<file path="src/rtl/dt_rx_ctrl.sv">
// Receive-side packet assembler: turns a header byte plus sel+1 payload bytes
// (LSB byte first) into one {sel, data} word written to the packet FIFO.
module dt_rx_ctrl #(
    parameter int unsigned DATA_PACKET_WIDTH = 51,
    parameter int unsigned UART_DATA_WIDTH   = 8,
    parameter int unsigned SEL_WIDTH         = 3,
    parameter int unsigned DATA_WIDTH        = 48,
    parameter logic [3:0]  SYNC_NIBBLE       = 4'hA,
    parameter int unsigned TIMEOUT_CYCLES    = 50000
) (
    input  logic                         clk,
    input  logic                         rst_n,
    input  logic [UART_DATA_WIDTH-1:0]   data_byte,
    input  logic                         rx_valid,
    input  logic                         f_full,
    output logic [DATA_PACKET_WIDTH-1:0] data_packet,
    output logic                         wr_en,
    output logic                         frame_err,
    output logic                         overflow,
    output logic                         busy
);

    localparam int unsigned NUM_BYTES   = DATA_WIDTH / UART_DATA_WIDTH;
    localparam int unsigned TIMER_WIDTH = (TIMEOUT_CYCLES > 2) ? $clog2(TIMEOUT_CYCLES) : 1;
    localparam logic [TIMER_WIDTH-1:0] TIMEOUT_LAST = TIMER_WIDTH'(TIMEOUT_CYCLES - 1);
    localparam logic [SEL_WIDTH-1:0]   SEL_MAX      = SEL_WIDTH'(NUM_BYTES - 1);

    typedef enum logic [1:0] {
        StIdle,
        StCollect,
        StWrite
    } state_t;

    state_t                         state_q, state_d;
    logic [SEL_WIDTH-1:0]           sel_q, sel_d;
    logic [DATA_WIDTH-1:0]          data_q, data_d;
    logic [SEL_WIDTH-1:0]           cnt_q, cnt_d;
    logic [TIMER_WIDTH-1:0]         timer_q, timer_d;
    logic [DATA_PACKET_WIDTH-1:0]   packet_q, packet_d;
    logic                           wr_en_q, wr_en_d;
    logic                           frame_err_q, frame_err_d;
    logic                           overflow_q, overflow_d;
    logic                           hdr_ok;

    assign hdr_ok = (data_byte[7:4] == SYNC_NIBBLE) && !data_byte[3] &&
                    (data_byte[SEL_WIDTH-1:0] <= SEL_MAX);

    always_comb begin
        state_d     = state_q;
        sel_d       = sel_q;
        data_d      = data_q;
        cnt_d       = cnt_q;
        timer_d     = timer_q;
        packet_d    = packet_q;
        wr_en_d     = 1'b0;
        frame_err_d = 1'b0;
        overflow_d  = 1'b0;
        unique case (state_q)
            StIdle: begin
                if (rx_valid) begin
                    if (hdr_ok) begin
                        sel_d   = data_byte[SEL_WIDTH-1:0];
                        data_d  = '0;
                        cnt_d   = '0;
                        timer_d = '0;
                        state_d = StCollect;
                    end else begin
                        frame_err_d = 1'b1;
                    end
                end
            end
            StCollect: begin
                if (rx_valid) begin
                    for (int i = 0; i < NUM_BYTES; i++) begin
                        if (cnt_q == SEL_WIDTH'(i)) begin
                            data_d[i*UART_DATA_WIDTH +: UART_DATA_WIDTH] = data_byte;
                        end
                    end
                    timer_d = '0;
                    if (cnt_q == sel_q) begin
                        state_d = StWrite;
                    end else begin
                        cnt_d = cnt_q + SEL_WIDTH'(1);
                    end
                end else if (timer_q == TIMEOUT_LAST) begin
                    // Inter-byte gap too long: drop the partial frame.
                    frame_err_d = 1'b1;
                    state_d     = StIdle;
                end else begin
                    timer_d = timer_q + TIMER_WIDTH'(1);
                end
            end
            StWrite: begin
                overflow_d = rx_valid;
                if (!f_full) begin
                    packet_d = {sel_q, data_q};
                    wr_en_d  = 1'b1;
                    state_d  = StIdle;
                end
            end
            default: state_d = StIdle;
        endcase
    end

    always_ff @(posedge clk or negedge rst_n) begin
        if (!rst_n) begin
            state_q     <= StIdle;
            sel_q       <= '0;
            data_q      <= '0;
            cnt_q       <= '0;
            timer_q     <= '0;
            packet_q    <= '0;
            wr_en_q     <= 1'b0;
            frame_err_q <= 1'b0;
            overflow_q  <= 1'b0;
        end else begin
            state_q     <= state_d;
            sel_q       <= sel_d;
            data_q      <= data_d;
            cnt_q       <= cnt_d;
            timer_q     <= timer_d;
            packet_q    <= packet_d;
            wr_en_q     <= wr_en_d;
            frame_err_q <= frame_err_d;
            overflow_q  <= overflow_d;
        end
    end

    assign data_packet = packet_q;
    assign wr_en       = wr_en_q;
    assign frame_err   = frame_err_q;
    assign overflow    = overflow_q;
    assign busy        = (state_q != StIdle);

endmodule

</file>
<file path="config.mk">
export PLATFORM = asap7
export DESIGN_NAME = dt_rx_ctrl
export DESIGN_NICKNAME = d
export VERILOG_FILES = /design/src/rtl/dt_rx_ctrl.sv
export SDC_FILE = /design/constraint.sdc
export NUM_CORES = 1
export LEC_CHECK = 0
export ABC_AREA = 0
export BUFFER_PORTS_ARGS = -buffer_cell BUFx4_ASAP7_75t_R
export CAP_MARGIN = 40
export CORE_AREA = 0.8 0.8 14.2 14.4
export CORNER = TC
export CTS_BUF_LIST = BUFx2_ASAP7_75t_R
export DETAILED_ROUTE_END_ITERATION = 6
export DIE_AREA = 0 0 15 15.2
export HOLD_SLACK_MARGIN = 5.0
export PLACE_DENSITY = 0.7
export SYNTH_ARGS = -nofsm -noshare
export SYNTH_HDL_FRONTEND = slang
export SYNTH_SLANG_ARGS = --single-unit
</file>
<file path="constraint.sdc">
# times in ps, capacitances in fF
create_clock -name clk -period 430 [get_ports clk]
set_input_delay 64.5 -clock clk [delete_from_list [all_inputs] [get_ports clk]]
set_output_delay 64.5 -clock clk [all_outputs]
set_load 0.5 [all_outputs]
</file>
<file path="asap7_excerpts/config.mk">
# Some lines of asap7/config.mk
# A value set with ?= is a default, which the design's own settings replace.
export DONT_USE_CELLS          = *x1p*_ASAP7* *xp*_ASAP7*
export DONT_USE_CELLS          += SDF* ICG*
export IO_PLACER_H             ?= M4
export IO_PLACER_V             ?= M5
export MIN_ROUTING_LAYER       ?= M2
export MIN_CLK_ROUTING_LAYER   ?= M4
export MAX_ROUTING_LAYER       ?= M7
</file>
<file path="asap7_excerpts/tech.lef">
# Some lines of asap7/lef/asap7_tech_1x_201209.lef
LAYER M1
  TYPE ROUTING ;
  DIRECTION VERTICAL ;
  PITCH 0.036 ;
  WIDTH 0.018 ;
END M1
LAYER M2
  TYPE ROUTING ;
  DIRECTION HORIZONTAL ;
  WIDTH 0.018 ;
  PITCH 0.045 0.036 ;
END M2
LAYER M3
  TYPE ROUTING ;
  DIRECTION VERTICAL ;
  PITCH 0.036 ;
  WIDTH 0.018 ;
END M3
LAYER M4
  TYPE ROUTING ;
  DIRECTION HORIZONTAL ;
  PITCH 0.048 ;
  WIDTH 0.024 ;
END M4
LAYER M5
  TYPE ROUTING ;
  DIRECTION VERTICAL ;
  PITCH 0.048 ;
  WIDTH 0.024 ;
END M5
LAYER M6
  TYPE ROUTING ;
  DIRECTION HORIZONTAL ;
  PITCH 0.064 ;
  WIDTH 0.032 ;
END M6
LAYER M7
  TYPE ROUTING ;
  DIRECTION VERTICAL ;
  PITCH 0.064 ;
  WIDTH 0.032 ;
  TYPE ROUTING ;
  DIRECTION VERTICAL ;
END M7
# Some lines of asap7/lef/asap7sc7p5t_28_R_1x_220121a.lef
SITE asap7sc7p5t
  CLASS CORE ;
  SIZE 0.054 BY 0.270 ;
END asap7sc7p5t
</file>
<file path="asap7_excerpts/setRC.tcl">
# Some lines of asap7/setRC.tcl
# kohm/um and fF/um, for estimates until the routed wires are extracted.
set_layer_rc -layer M2 -resistance 4.62311E-02 -capacitance 1.84542E-01
set_layer_rc -layer M3 -resistance 3.63251E-02 -capacitance 1.53955E-01
set_layer_rc -layer M4 -resistance 2.03083E-02 -capacitance 1.89434E-01
set_layer_rc -layer M5 -resistance 1.93005E-02 -capacitance 1.71593E-01
set_layer_rc -layer M6 -resistance 1.18619E-02 -capacitance 1.76146E-01
set_layer_rc -layer M7 -resistance 1.25311E-02 -capacitance 1.47030E-01
set_wire_rc -signal -resistance 3.23151E-02 -capacitance 1.73323E-01
set_wire_rc -clock -resistance 5.13971E-02 -capacitance 1.44549E-01
</file>
<file path="asap7_excerpts/cells.lib">
/* An excerpt, not the whole library; the values are those that the flow read. It holds, for a
   selection of cell families, the type with the most total area after synthesis of run 1. Some
   cells of the worst setup path after synthesis of run 1 are included. Some of that path's arcs
   have their delay table, in full. Further tables are examples, with their first few index points
   only. Units and nominal conditions, the same in each file, are given once. Other cells,
   attributes and tables are omitted. */
/* asap7/lib/NLDM/asap7sc7p5t_INVBUF_RVT_TT_nldm_220122.lib.gz */
library (asap7sc7p5t_INVBUF_RVT_TT_nldm_211120) {
  delay_model : table_lookup;
  capacitive_load_unit (1,ff);
  leakage_power_unit : "1pW";
  time_unit : "1ps";
  voltage_unit : "1V";
  nom_temperature : 25;
  nom_voltage : 0.7;
  operating_conditions (PVT_0P7V_25C) {
    process : 1;
    temperature : 25;
    voltage : 0.7;
  }
  lu_table_template (delay_template_7x7_x1) {
    variable_1 : input_net_transition;
    variable_2 : total_output_net_capacitance;
  }
  cell (BUFx6f_ASAP7_75t_R) {
    area : 0.1458;
    pin (Y) {
      direction : output;
      function : "A";
      timing () {
        related_pin : "A";
        timing_sense : positive_unate;
        timing_type : combinational;
        cell_rise (delay_template_7x7_x1) {
          index_1 ("5, 10, 20, 40, 80, 160, 320");
          index_2 ("2.88, 5.76, 11.52, 23.04, 46.08, 92.16, 184.32");
          values ( \
            "14.6889, 17.1104, 21.3629, 29.3102, 44.8283, 75.684, 137.297", \
            "16.4199, 18.8364, 23.095, 31.0416, 46.5694, 77.4367, 139.047", \
            "19.7255, 22.1322, 26.3731, 34.3126, 49.7557, 80.5637, 142.182", \
            "24.7103, 27.1907, 31.4782, 39.4574, 54.9336, 85.8037, 147.427", \
            "31.5073, 34.1041, 38.4662, 46.4557, 61.9693, 92.7839, 154.335", \
            "40.4254, 43.3018, 47.886, 55.9021, 71.342, 102.21, 164.215", \
            "51.7087, 55.0676, 60.1395, 68.4044, 83.7605, 114.497, 176.085" \
          );
        }
      }
    }
    pin (A) {
      direction : input;
      capacitance : 1.20287;
      rise_capacitance : 1.20169;
      fall_capacitance : 1.20287;
    }
  }
  cell (INVx1_ASAP7_75t_R) {
    area : 0.04374;
    leakage_power () {
      value : 51.1588;
    }
    pin (Y) {
      direction : output;
      function : "!A";
    }
    pin (A) {
      direction : input;
      capacitance : 0.619928;
      rise_capacitance : 0.619928;
      fall_capacitance : 0.619647;
    }
  }
}
/* asap7/lib/NLDM/asap7sc7p5t_OA_RVT_TT_nldm_211120.lib.gz */
library (asap7sc7p5t_OA_RVT_TT_nldm_211120) {
  cell (OA21x2_ASAP7_75t_R) {
    area : 0.10206;
    leakage_power () {
      value : 177.822;
    }
    pin (Y) {
      direction : output;
      function : "(A1 * B) + (A2 * B)";
    }
    pin (A1) {
      direction : input;
      capacitance : 0.554684;
      rise_capacitance : 0.547145;
      fall_capacitance : 0.554684;
    }
    pin (A2) {
      direction : input;
      capacitance : 0.584891;
      rise_capacitance : 0.583924;
      fall_capacitance : 0.584891;
    }
    pin (B) {
      direction : input;
      capacitance : 0.572654;
      rise_capacitance : 0.572654;
      fall_capacitance : 0.565111;
    }
  }
}
/* asap7/lib/NLDM/asap7sc7p5t_SEQ_RVT_TT_nldm_220123.lib */
library (asap7sc7p5t_SEQ_RVT_TT_nldm_220123) {
  power_lut_template (passive_power_template_7x1) {
    variable_1 : input_transition_time;
  }
  cell (DFFASRHQNx1_ASAP7_75t_R) {
    area : 0.37908;
    leakage_power () {
      value : 288.555;
    }
    pin (QN) {
      direction : output;
      function : "IQN";
    }
    pin (CLK) {
      direction : input;
      capacitance : 0.462899;
      rise_capacitance : 0.462899;
      fall_capacitance : 0.461096;
      internal_power () {
        when : "(!D * !RESETN * !SETN * !QN)";
        rise_power (passive_power_template_7x1) {
          index_1 ("5, 10");
          values ( \
            "0.267014, 0.264108" \
          );
        }
      }
    }
    pin (D) {
      direction : input;
      capacitance : 0.561679;
      rise_capacitance : 0.561679;
      fall_capacitance : 0.558755;
    }
    pin (RESETN) {
      direction : input;
      capacitance : 0.73979;
      rise_capacitance : 0.73979;
      fall_capacitance : 0.737324;
    }
    pin (SETN) {
      direction : input;
      capacitance : 1.07945;
      rise_capacitance : 1.07724;
      fall_capacitance : 1.07945;
    }
    ff (IQN,IQNN) {
      clear : "!SETN";
      clocked_on : "CLK";
      next_state : "!D";
      preset : "!RESETN";
    }
  }
}
/* asap7/lib/NLDM/asap7sc7p5t_SIMPLE_RVT_TT_nldm_211120.lib.gz */
library (asap7sc7p5t_SIMPLE_RVT_TT_nldm_211120) {
  lu_table_template (delay_template_7x7_x1) {
    variable_1 : input_net_transition;
    variable_2 : total_output_net_capacitance;
  }
  cell (NAND2x1_ASAP7_75t_R) {
    area : 0.08748;
    leakage_power () {
      value : 91.2355;
    }
    pin (Y) {
      direction : output;
      function : "(!A) + (!B)";
    }
    pin (A) {
      direction : input;
      capacitance : 0.990183;
      rise_capacitance : 0.990183;
      fall_capacitance : 0.953971;
    }
    pin (B) {
      direction : input;
      capacitance : 0.990331;
      rise_capacitance : 0.988843;
      fall_capacitance : 0.990331;
    }
  }
  cell (OR4x1_ASAP7_75t_R) {
    area : 0.10206;
    pin (Y) {
      direction : output;
      function : "(A) + (B) + (C) + (D)";
      timing () {
        related_pin : "D";
        timing_sense : positive_unate;
        timing_type : combinational;
        cell_fall (delay_template_7x7_x1) {
          index_1 ("5, 10, 20, 40, 80, 160, 320");
          index_2 ("0.72, 1.44, 2.88, 5.76, 11.52, 23.04, 46.08");
          values ( \
            "36.674, 40.7448, 47.3437, 58.3922, 78.1093, 115.792, 190.54", \
            "37.6846, 41.7428, 48.3407, 59.393, 79.099, 116.809, 191.546", \
            "39.549, 43.6281, 50.2253, 61.2706, 80.98, 118.685, 193.412", \
            "42.9612, 47.0284, 53.5922, 64.6341, 84.3385, 122.039, 196.768", \
            "47.8582, 52.0525, 58.8766, 70.0989, 89.9795, 127.712, 202.461", \
            "54.7942, 59.236, 66.3184, 77.8726, 98.0583, 136.125, 210.858", \
            "65.7483, 70.5089, 78.165, 90.1969, 110.737, 148.931, 224.166" \
          );
        }
      }
    }
    pin (A) {
      direction : input;
      capacitance : 0.596175;
      rise_capacitance : 0.596175;
      fall_capacitance : 0.592498;
    }
    pin (B) {
      direction : input;
      capacitance : 0.551855;
      rise_capacitance : 0.541074;
      fall_capacitance : 0.551855;
    }
    pin (C) {
      direction : input;
      capacitance : 0.547777;
      rise_capacitance : 0.537029;
      fall_capacitance : 0.547777;
    }
    pin (D) {
      direction : input;
      capacitance : 0.567232;
      rise_capacitance : 0.554792;
      fall_capacitance : 0.567232;
    }
  }
}
</file>
== After elaboration in Yosys (flattened, before gate mapping) ==
Index checks and enable logic that the tools add are counted.

* Add/sub/neg operators: 2
* Multipliers: 0
* Div/mod/pow operators: 0
* $lt $le $gt $ge: 1
* Equal/unequal tests: 24
* Shift operators: 0
* Multiplexer cells: 35
* Bitwise operators: 1
* Reduce and logical (&&, ||, !) cells: 18

{| class="wikitable"
|+ Operators by type and width
! operator !! number
|-
| 2-to-1 mux 48 bit || 3
|-
| case mux 48 bit (2 select lines) || 1
|-
| 2-to-1 mux 16 bit || 4
|-
| 2-to-1 mux 8 bit || 6
|-
| AND reduction 5 bit || 8
|-
| case mux 16 bit (2 select lines) || 1
|-
| != test 2 bit, second input constant || 11
|-
| adder 16 x 1 -> 16 bit, second input constant || 1
|-
| equality test 16 bit, second input constant || 1
|-
| 2-to-1 mux 2 bit || 6
|-
| 2-to-1 mux 3 bit || 4
|-
| != test 3 bit, second input constant || 3
|-
| 2-to-1 mux 1 bit || 7
|-
| equality test 3 x 2 -> 1 bit, second input constant || 2
|-
| equality test 3 bit, second input constant || 2
|-
| case mux 2 bit (3 select lines) || 1
|-
| case mux 3 bit (2 select lines) || 1
|-
| equality test 4 bit, second input constant || 1
|-
| AND reduction 4 bit || 1
|-
| nonzero test 2 bit || 2
|-
| adder 3 x 1 -> 3 bit, second input constant || 1
|-
| equality test 3 x 1 -> 1 bit, second input constant || 1
|-
| equality test 3 bit || 1
|-
| less-or-equal comparator 3 bit, second input constant || 1
|-
| other kinds (10) || 11
|}

* Bits in registers: 126
* Bits in latches: 0
* Memory bits (writable): 0
* Bits in read-only memories: 0
* Bits of input ports: 12
* Logic and storage cells: 95
* Memories kept: 0

== Longest topological paths before layout ==
Gate-level depths: netlist of run 1.

* Word-level depth: 6
* Depth in mapped cells: 8
* Mapped depth without buffers: 5

== Least setup slack after synthesis of run 1 ==
OpenSTA, ideal clock, no wires.

* Kind: register -> register
* From: reg timer_q[0]
* To: reg timer_q[12]
* Setup time: 20.5 ps
* Arrival time: 306.3 ps
* Data required time: 409.5 ps
* Setup slack: 103.2 ps
* Stages on the path, launching flop included: 8
* Path buffers: 2
* Cells stage by stage: DFFASRHQNx1 OR4x1 BUFx6f OR4x1 OR4x2 NAND3x2 BUFx6f AO221x2

* Word-level cells in the longest chain between the ends: 4
* Elaborated cells between the ends (all ways): 7
* Classes of those cells: 1 x add/sub; 2 x eq/ne; 3 x mux; 1 x reduce/logical

{| class="wikitable"
|+ RTL lines
! element !! RTL line !! source
|-
| start, declared || 38 || <nowiki>logic [TIMER_WIDTH-1:0] timer_q, timer_d;</nowiki>
|-
| start signal, assigned || 121 || <nowiki>timer_q <= timer_d;</nowiki>
|-
| adder 16 x 1 -> 16 bit || 90 || <nowiki>timer_d = timer_q + TIMER_WIDTH'(1);</nowiki>
|-
| 2-to-1 mux 16 bit || 85 || <nowiki>end else if (timer_q == TIMEOUT_LAST) begin</nowiki>
|-
| 2-to-1 mux 16 bit || 73 || <nowiki>if (rx_valid) begin</nowiki>
|-
| case mux 16 bit (2 select lines) || 58 || <nowiki>unique case (state_q)</nowiki>
|}

Parallel ways exist; a longest one is shown, timed or not. The select of a mux whose other input is x is not followed.
A chain may end at the register's enable or synchronous reset.

== Worst setup path after layout of run 1 ==
* From: reg timer_q[0]
* To: reg timer_q[2]

Same word-level chain as after synthesis.

== The excerpt's cells in the synthesized netlist of run 1 ==
{| class="wikitable"
|+ Instances and area
! library cell !! number !! total area (um^2)
|-
| DFFASRHQNx1 || 126 || 47.764
|-
| OA21x2 || 100 || 10.206
|-
| NAND2x1 || 107 || 9.360
|-
| INVx1 || 83 || 3.630
|-
| OR4x1 || 12 || 1.225
|-
| BUFx6f || 6 || 0.875
|-
| types not in the excerpt (27) || 150 || 14.886
|-
| total || 584 || 87.947
|}

== Worst setup path after synthesis of run 1, arc by arc ==
OpenSTA, ideal clock, no wires.

* Kind: register -> register
* Launch clock arrival: 0.0 ps

{| class="wikitable"
|+ Arcs
! library cell !! pins !! edges !! slew at the input (ps) !! fanout !! load (fF) !! arc delay (ps)
|-
| DFFASRHQNx1 || CLK to QN || rise to fall || 0.0 || 6 || 3.74 || 69.5
|-
| OR4x1 || A to Y || fall to fall || 43.6 || 1 || 1.20 || 44.1
|-
| BUFx6f || A to Y || fall to fall || 17.9 || 10 || 6.52 || 23.2
|-
| OR4x1 || D to Y || fall to fall || 12.2 || 1 || 0.55 || 37.1
|-
| OR4x2 || B to Y || fall to fall || 13.2 || 4 || 4.18 || 52.9
|-
| NAND3x2 || B to Y || fall to rise || 27.2 || 6 || 3.39 || 24.4
|-
| BUFx6f || A to Y || rise to rise || 30.6 || 10 || 5.33 || 24.4
|-
| AO221x2 || A2 to Y || rise to rise || 12.7 || 1 || 0.56 || 30.5
|}

* Arrival time: 306.3 ps
* Data required time: 409.5 ps
* Setup slack: 103.2 ps

==> flow_metrics.env, run 1 <==
export IMPL_status="completed"
export IMPL_rr_worst_depth=5
export IMPL_post_drt_wl_per_cell_um=1.80
export IMPL_p_per_area_nw_per_um2=11600
export IMPL_dp_cells=842
export IMPL_path_buf_inv=0
export IMPL_fin_crit_ps=360
export IMPL_dieArea_um2=228
export IMPL_final_cell_mix="DFFASRHQNx1, TIEHIx1, NAND2x1"
export IMPL_fin_ws_ps=69.9
export IMPL_syn_area_um2=87.9
export IMPL_cpMostUsedCell="OR4x1"
export IMPL_r2r_slack_ps=70
export IMPL_r2r_end="timer_q[2]"
export IMPL_critical_path_max_fanout=15
export IMPL_hold_path_class="input pin to asynchronous set/reset pin"
export IMPL_cpPeakStageDelay_ps=83
export IMPL_ys_warn_count=1
export IMPL_stdcell_area_um2=103
export IMPL_die_h_um=15.2
export IMPL_cts_reportedPaths_clkPinSlew_ps=36
export IMPL_cts_sinks=126
export IMPL_postCtsSetupBuffers=0
export IMPL_nets=779
export IMPL_hold_viol_final=0
export IMPL_timing_fmax_mhz=2780
export IMPL_routed_wl_um=1580
export IMPL_numCtsBuffers=17
export IMPL_vias_per_cell=6.52
export IMPL_fillers=968
export IMPL_hold_ws_ps=12.1
export IMPL_area_growth_pct=17.2
export IMPL_leakage_nw=73.5
export IMPL_grt_pass1_vias=5250
export IMPL_postPlaceCellArea_um2=100
export IMPL_worst_slew_pin_slew_ps=221
export IMPL_maxCapViolations=0
export IMPL_end_kind="flip-flop"
export IMPL_gp_congestion=0.519
export IMPL_period_share_pct=83.7
export IMPL_path_delay_family="simple AND/OR/NAND/NOR gates"
export IMPL_synth_ff_type="DFFASRHQNx1"
export IMPL_antenna_left=0
export IMPL_rows=50
export IMPL_crit_chain="OR4x1, OR4x1, OR4x2, NAND3x2, AO221x2"
export IMPL_ir_worst_vdd_v=0.00248
export IMPL_stdcell_count=880
export IMPL_firstDrtPassIters=4
export IMPL_fp_dieW_um=15
export IMPL_syn_instance_count=584
export IMPL_crit_type="flip-flop to flip-flop"
export IMPL_drcViolationCount=0
export IMPL_place_ws_ps=79.7
export IMPL_root_buffer="BUFx2"
export IMPL_setup_viol=0
export IMPL_drv_slew=0
export IMPL_grtUsageTotal_pct=8.75
export IMPL_h_tree_depth=4
export IMPL_seq_area_frac_synth_pct=54.3
export IMPL_ys_types=33
export IMPL_fp_coreArea_um2=180
export IMPL_cp_start_kind="flip-flop"
export IMPL_layout_drive_gt1_share_pct=31.0
export IMPL_rsz0062_at_grt="false"
export IMPL_slowest_stage="DFFASRHQNx1"
export IMPL_grt_pass1_wl_um=2560
export IMPL_clkLatencyLatePin_ps=83
export IMPL_ios=67
export IMPL_synth_seq_cells=126
export IMPL_fin_tns_setup_ps=0
export IMPL_start_util_pct=48.8
export IMPL_rr_startpoint="timer_q[0]"
export IMPL_ctsHoldBuffers=6
export IMPL_dp_hpwl_um=1070
export IMPL_arrival_ps=423
export IMPL_portBuffers=66
export IMPL_overflow=0
export IMPL_cts_tree="done"
export IMPL_vias=5737
export IMPL_cts_resized=0
export IMPL_synth_async_reset_ratio_pct=100
export IMPL_slew_headroom_pct=30.9
export IMPL_first_iter_violations=184
export IMPL_cts_max_path_buffers=2
export IMPL_grt_max_degree=104
export IMPL_clock_skew_ps=6.99
export IMPL_cp_required_ps=493
export IMPL_diodes=0
export IMPL_avgSynthCellArea_um2=0.151
-- final cells by class --
class,instances,area (um^2),area share (%)
clock buffer,18,1.31,1.27
tap,100,2.92,2.83
timing repair buffer,76,7.76,7.53
sequential,126,47.8,46.3
inverter,85,3.75,3.64
clock inverter,14,0.948,0.920
multi-input combinational,335,33.1,32.1
tie,126,5.51,5.35
-- sequential cells by signal (all words and copies together), names as in the netlist --
register,cells
wr_en,1
sel_q,3
cnt_q,3
frame_err,1
state_q,2
data_q,48
data_packet,51
overflow,1
timer_q,16
-- how the worst max path moves through the flow --
stage / startpoint / endpoint / depth (start not counted)
floorplan: timer_q[0] / timer_q[12] / 7
global placement: data_byte[4] / data_q[20] / 6
detailed placement: data_byte[4] / data_q[21] / 6
CTS: timer_q[0] / timer_q[2] / 5
global route: timer_q[0] / timer_q[2] / 5
finish: timer_q[0] / timer_q[2] / 5
-- metrics by stage --
| step | power, mW | util, % |
|---|---|---|
| final | 1.20 | 57.2 |
| after global routing | 1.24 | 57.2 |
| after CTS | 1.20 | 57.2 |
| after detailed placement | 1.03 | 55.7 |
| after global placement | 1.02 | 55.7 |
| after floorplan | 0.914 | - |
-- cells in the mapped netlist (all sizes together), types with 3 or more instances --
cell | number | area [um^2]
NAND2 | 107 | 9.36
AND2 | 9 | 0.787
OR3 | 13 | 1.20
OR4 | 14 | 1.46
NOR2 | 13 | 1.14
AO221 | 11 | 1.68
AND4 | 8 | 0.816
AND3 | 21 | 1.84
AO32 | 5 | 0.598
DFFASRHQN | 126 | 47.8
OAI21 | 7 | 0.816
AO21 | 12 | 1.06
XNOR2 | 3 | 0.481
OA22 | 5 | 0.729
BUF | 37 | 3.28
INV | 85 | 3.75
OA21 | 100 | 10.2
OR2 | 3 | 0.262
-- layer usage --
metal	global-route usage (%)	wire length (um)
M7	0	0
M6	0	0
M5	2.25	36
M4	3.07	149
M3	16.8	774
M2	21.0	623
-- cells by family after synthesis --
family / Yosys count / share of synthesized area [%]
simple gates: 190 / 19.6
buf+inv: 122 / 7.99
flops: 126 / 54.3
xor+xnor: 3 / 0.547
other cells: 1 / 0.0497
compound gates: 142 / 17.5
-- where the power goes --
| group | switching [mW] | total, mW | internal, mW |
|---|---|---|---|
| Combinational | 0.195 | 0.459 | 0.264 |
| Clock | 0.130 | 0.183 | 0.0526 |
| Sequential | 0.0934 | 0.558 | 0.465 |
| Total | 0.419 | 1.20 | 0.781 |
Note: power is estimated with default switching activity, not from simulation.
==> inputs of run 2 (changes only) <==
Settings changed: ABC_AREA 0 to 1, CORE_AREA 0.8 0.8 14.2 14.4 to 0.8 0.8 14.7 14.9, DIE_AREA 0 0 15 15.2 to 0 0 15.5 15.7.
Clock period 430 ps to 380 ps, I/O delays scaled along.
==> flow_metrics.env, run 2 <==
export IMPL_status="completed"
export IMPL_wl_m3_um=803
export IMPL_timing_fmax_mhz=3030
export IMPL_dieArea_um2=243
export IMPL_cp_start_kind="flip-flop"
export IMPL_m4_length_um=123
export IMPL_m2_length_um=626
export IMPL_dr_max_layer_used="M5"
export IMPL_synth_ff_type="DFFASRHQNx1"
export IMPL_dp_hpwl_um=1140
export IMPL_fin_tns_setup_ps=0
export IMPL_synth_seq_cells=126
export IMPL_stdcell_count=992
export IMPL_rows=52
export IMPL_ys_types=27
export IMPL_numCtsBuffers=17
export IMPL_maxCapViolations=0
export IMPL_overflow=0
export IMPL_die_h_um=15.7
export IMPL_final_common_cell="INVx1"
export IMPL_period_share_pct=86.7
export IMPL_cts_tree="done"
export IMPL_fp_coreArea_um2=195
export IMPL_hold_viol_final=0
export IMPL_area_growth_pct=18.2
export IMPL_synth_area_leaders="DFFASRHQNx1, OAI21x1, NAND2x1"
export IMPL_root_buffer="BUFx2"
export IMPL_nets=887
export IMPL_layout_drive_gt1_share_pct=16.6
export IMPL_p_per_area_nw_per_um2=5470
export IMPL_dp_cells=951
export IMPL_routed_wl_um=1600
export IMPL_synth_async_reset_ratio_pct=100
export IMPL_h_tree_depth=4
export IMPL_ys_warn_count=1
export IMPL_drcViolationCount=0
export IMPL_avgSynthCellArea_um2=0.141
export IMPL_syn_instance_count=669
export IMPL_syn_area_um2=94.3
export IMPL_fillers=1046
export IMPL_netlist_top_cell_by_area="DFFASRHQNx1"
export IMPL_clock_skew_ps=7.76
export IMPL_vias=5905
export IMPL_fin_crit_ps=330
export IMPL_rsz0062_at_grt="false"
export IMPL_cp_required_ps=442
export IMPL_seq_area_frac_synth_pct=50.7
export IMPL_worst_slew_pin_slew_ps=215
export IMPL_vias_per_cell=5.95
export IMPL_drv_slew=0
export IMPL_post_drt_wl_per_cell_um=1.61
export IMPL_ir_worst_vdd_v=0.00193
export IMPL_total_power_mw=0.609
export IMPL_cts_sinks=126
export IMPL_yosysMostFrequentCell="INVx1"
export IMPL_gp_congestion=0.531
export IMPL_critical_path_max_fanout=16
export IMPL_end_kind="flip-flop"
export IMPL_slew_headroom_pct=32.9
export IMPL_ios=67
export IMPL_arrival_ps=392
export IMPL_grt_pass1_vias=5611
export IMPL_grt_pass1_wl_um=2680
export IMPL_portBuffers=66
export IMPL_antenna_left=0
export IMPL_largest_reg_flops=51
export IMPL_firstDrtPassIters=3
export IMPL_start_util_pct=48.4
export IMPL_cts_reportedPaths_clkPinSlew_ps=37
export IMPL_setup_viol=0
export IMPL_grt_max_degree=81
export IMPL_cts_max_path_buffers=2
export IMPL_fp_dieW_um=15.5
export IMPL_leakage_nw=75.0
export IMPL_first_iter_violations=220
export IMPL_diodes=0
export IMPL_crit_type="flip-flop to flip-flop"
export IMPL_postCtsSetupBuffers=0
export IMPL_hold_path_class="input pin to flip-flop"
export IMPL_synth_top_area_share_pct=50.7
export IMPL_clkLatencyLatePin_ps=83
export IMPL_synth_top_cells_by_count="INVx1, DFFASRHQNx1, OAI21x1, NAND2x1, NOR2x1"
export IMPL_final_cell_mix="INVx1, DFFASRHQNx1, TIEHIx1"
export IMPL_grtUsageTotal_pct=8.50
-- run 2: cell count changes in the layout (fill, tap and decap cells not counted), sizes merged, moves of 14 or more --
cell / delta
AO21: +52
OAI21: +89
OR4: -14
OA21: -98
INV: +56
NOR2: +69
NAND2: -18
-- run 2: critical path, stage by stage, from the launching register on --
cell	delay (ps)
DFFASRHQNx1	87
INVx3	22
NOR2x2	25
NAND2x2	36
INVx2	40
AOI21x1	18
BUFx3	43
NAND2x1	19
NAND2x1	15
-- run 2: worst paths after layout --
| check | start | end | slack [ps] | depth (start not counted) |
|---|---|---|---|---|
| max | state_q[1] | timer_q[6] | 50 | 8 |
| min | f_full | state_q[1] | 16 | 4 |
| max reg2reg | state_q[1] | timer_q[6] | 50 | 8 |
| min reg2reg | timer_q[14] | timer_q[14] | 59 | 1 |
| max in group asynchronous | rst_n | wr_en | 218 | 5 |
| min in group asynchronous | rst_n | data_q[12] | 26 | 4 |
-- run 2: final cells by class --
cell class	count	area (um^2)	area share, %
clock buffer	17	1.24	1.11
clock inverter	15	1.21	1.09
inverter	140	6.18	5.55
multi-input combinational	382	38.3	34.4
sequential	126	47.8	42.8
tap	104	3.03	2.72
tie	126	5.51	4.94
timing repair buffer	82	8.24	7.39
-- run 2: logic make-up (layout without fill, tap and decap cells) --
group / Yosys count / after routing / synth area share, %
AND/OR/NAND/NOR: 208 / 208 / 20.8
flip-flops: 126 / 126 / 50.7
other: 1 / 126 / 0.0464
AO/OA/AOI/OAI: 168 / 168 / 18.8
buffers and inverters: 160 / 254 / 8.67
XOR/XNOR: 6 / 6 / 1.02
-- run 2: metrics by stage --
step	utilization [%]	cell area (um^2)	worst slack, ps	hold WS [ps]
after CTS	57.1	111	52.4	6.00
after floorplan	-	99.8	97.3	35.8
after detailed placement	55.6	108	58.1	61.9
after global routing	57.2	111	34.6	9.25
final	57.2	111	50.4	16.5
after global placement	55.6	108	69.9	60.5
-- run 2: timing repair --
item | CTS | global route
gates resized for setup | 0 | 0
hold buffers | 5 | 4
endpoints found under the hold margin | 48 | 4
-- run 2: routing by layer --
metal	track usage [%]	up-vias
M5	2.30	0
M7	0	-
M6	0	0
M4	2.91	51
M2	19.3	3248
M3	17.2	268
M1	-	2338
-- run 2: power breakdown --
part / total (mW) / leakage, nW / switching, mW / internal [mW]
sequential: 0.285 / 19.1 / 0.0155 / 0.270
combinational: 0.104 / 53.4 / 0.0515 / 0.0524
clock: 0.220 / 2.52 / 0.158 / 0.0622
==> inputs of run 3 (changes only) <==
--- a/config.mk
+++ b/config.mk
@@ -6,12 +6,12 @@
 export NUM_CORES = 1
 export LEC_CHECK = 0
-export ABC_AREA = 1
+export ABC_AREA = 0
 export BUFFER_PORTS_ARGS = -buffer_cell BUFx4_ASAP7_75t_R
 export CAP_MARGIN = 40
-export CORE_AREA = 0.8 0.8 14.7 14.9
+export CORE_AREA = 0.8 0.8 14.2 14.4
 export CORNER = TC
 export CTS_BUF_LIST = BUFx2_ASAP7_75t_R
 export DETAILED_ROUTE_END_ITERATION = 6
-export DIE_AREA = 0 0 15.5 15.7
+export DIE_AREA = 0 0 15 15.2
 export HOLD_SLACK_MARGIN = 5.0
 export PLACE_DENSITY = 0.7
==> constraint.sdc (replaced) <==
# times in ps, capacitances in fF
create_clock -name clk -period 380 [get_ports clk]
set_input_delay 38 -clock clk [delete_from_list [all_inputs] [get_ports clk]]
set_output_delay 38 -clock clk [all_outputs]
set_load 0.5 [all_outputs]
==> flow_metrics.env, run 3 (synthesis results as in run 1) <==
export IMPL_hold_path_class="input pin to asynchronous set/reset pin"
export IMPL_stdcell_area_um2=104
export IMPL_firstDrtPassIters=4
export IMPL_vias_per_cell=6.51
export IMPL_setup_viol=0
export IMPL_rows=50
export IMPL_fp_coreArea_um2=180
export IMPL_crit_chain="OR4x1, BUFx3, OR4x1, OR3x1, AND2x2, AO32x2"
export IMPL_fp_dieW_um=15
export IMPL_clock_skew_ps=7.33
export IMPL_first_iter_violations=195
export IMPL_maxCapViolations=0
export IMPL_numCtsBuffers=17
export IMPL_m2_length_um=606
export IMPL_crit_type="flip-flop to flip-flop"
export IMPL_cp_start_kind="flip-flop"
export IMPL_worst_slew_pin_slew_ps=226
export IMPL_root_buffer="BUFx2"
export IMPL_total_power_mw=1.36
export IMPL_rr_worst_depth=6
export IMPL_routed_wl_um=1560
export IMPL_nets=789
export IMPL_ios=67
export IMPL_slew_headroom_pct=29.3
export IMPL_postCtsSetupBuffers=0
export IMPL_cts_tree="done"
export IMPL_cts_sinks=126
export IMPL_period_share_pct=89.2
export IMPL_status="completed"
export IMPL_portBuffers=66
export IMPL_cts_reportedPaths_clkPinSlew_ps=35
export IMPL_cpMostUsedCell="OR4x1"
export IMPL_dieArea_um2=228
export IMPL_grtUsageTotal_pct=8.57
export IMPL_m2_usage_pct=20.3
export IMPL_vias=5791
export IMPL_drcViolationCount=0
export IMPL_leakage_nw=74.3
export IMPL_grt_pass1_vias=5242
export IMPL_drv_slew=0
export IMPL_grtUsagem4_pct=2.85
export IMPL_cts_max_path_buffers=2
export IMPL_fin_tns_setup_ps=0
export IMPL_p_per_area_nw_per_um2=13100
export IMPL_layout_drive_gt1_share_pct=31.9
export IMPL_critical_path_max_fanout=10
export IMPL_grt_util_m3_pct=16.9
export IMPL_antenna_left=0
export IMPL_wl_m3_um=781
export IMPL_end_kind="flip-flop"
export IMPL_area_growth_pct=18.0
export IMPL_gp_congestion=0.511
export IMPL_post_drt_wl_per_cell_um=1.75
export IMPL_start_util_pct=48.8
export IMPL_clkLatencyLatePin_ps=82
export IMPL_postPlaceCellArea_um2=100
export IMPL_final_util_pct=57.6
export IMPL_final_cell_mix="DFFASRHQNx1, TIEHIx1, NAND2x1"
export IMPL_fin_crit_ps=339
export IMPL_hold_ws_ps=11.7
export IMPL_arrival_ps=417
export IMPL_fillers=966
export IMPL_rsz0062_at_grt="false"
export IMPL_h_tree_depth=4
export IMPL_grt_pass1_wl_um=2510
export IMPL_die_h_um=15.2
export IMPL_timing_fmax_mhz=2950
export IMPL_ir_worst_vdd_v=0.00340
export IMPL_hold_viol_final=0
export IMPL_slowest_stage="DFFASRHQNx1"
export IMPL_diodes=0
export IMPL_busiest_layer="M2"
export IMPL_m4_length_um=138
export IMPL_dp_hpwl_um=1060
export IMPL_overflow=0
export IMPL_largest_reg_flops=51
export IMPL_cpPeakStageDelay_ps=82
export IMPL_cp_required_ps=458
export IMPL_cts_resized=0
export IMPL_grt_max_degree=104
run 3: changes by cell type in the layout (fill, tap and decap cells not counted), moves of 7 or more:
| cell | change |
|---|---|
| NAND2x1 | +27 |
| AND3x1 | +9 |
| OR3x1 | +8 |
| OAI21x1 | -89 |
| NAND2x2 | -9 |
| INVx1 | -54 |
| AO21x1 | -53 |
| BUFx2 | +7 |
| OA21x2 | +98 |
| AND4x1 | +7 |
| NOR2x1 | -67 |
| OR4x1 | +12 |
run 3: timing repair:
item	4_1_cts	5_1_grt
hold buffers	14	0
hold endpoints to repair	55	0
setup endpoints to repair	0	0
run 3: area by class of cell:
| cell class | instances | area [um^2] | area share (%) |
|---|---|---|---|
| clock buffers | 19 | 1.39 | 1.33 |
| clock inverters | 13 | 0.904 | 0.871 |
| inverters | 85 | 3.75 | 3.61 |
| multi-input cells | 335 | 33.1 | 31.9 |
| flip-flops and latches | 126 | 47.8 | 46.0 |
| well taps | 100 | 2.92 | 2.81 |
| tie cells | 126 | 5.51 | 5.31 |
| repair buffers | 86 | 8.46 | 8.15 |
run 3: worst max-delay path, delay by kind of cell, from the launching register on:
kind	cells	cell delay, ps
compound gates	1	37
simple gates	4	184
buf+inv	1	30
flops	1	82
run 3: power breakdown:
group | leakage (nW) | switching, mW | internal, mW
registers | 20.2 | 0.106 | 0.526
clock network | 2.22 | 0.146 | 0.0617
logic | 51.9 | 0.220 | 0.299
run 3: through the flow:
| step | cells | setup WS (ps) |
|---|---|---|
| 2_1_floorplan | 709 | 53.2 |
| 3_3_place_gp | 844 | 50.2 |
| 3_5_place_dp | 844 | 48.7 |
| 4_1_cts | 890 | 40.5 |
| 5_1_grt | 890 | 31.8 |
| 6_report | 890 | 41.0 |
run 3: metal layers:
metal	vias to the layer above	part of all wire [%]
M7	-	0
M1	2162	-
M5	0	2.1
M6	0	0
M3	323	50
M2	3262	39
M4	44	8.8
run 3: path summary, 6_finish.rpt:
check                      slack [ps]          from               to
min in group clk                   14  data_byte[1]         sel_q[1]
hold reg to reg                    59    timer_q[7]       timer_q[7]
setup reg to reg                   41    timer_q[2]      timer_q[14]
setup / recovery                   41    timer_q[2]      timer_q[14]
hold / removal                     12         rst_n        data_q[5]
max in group asynchronous         274         rst_n  data_packet[48]
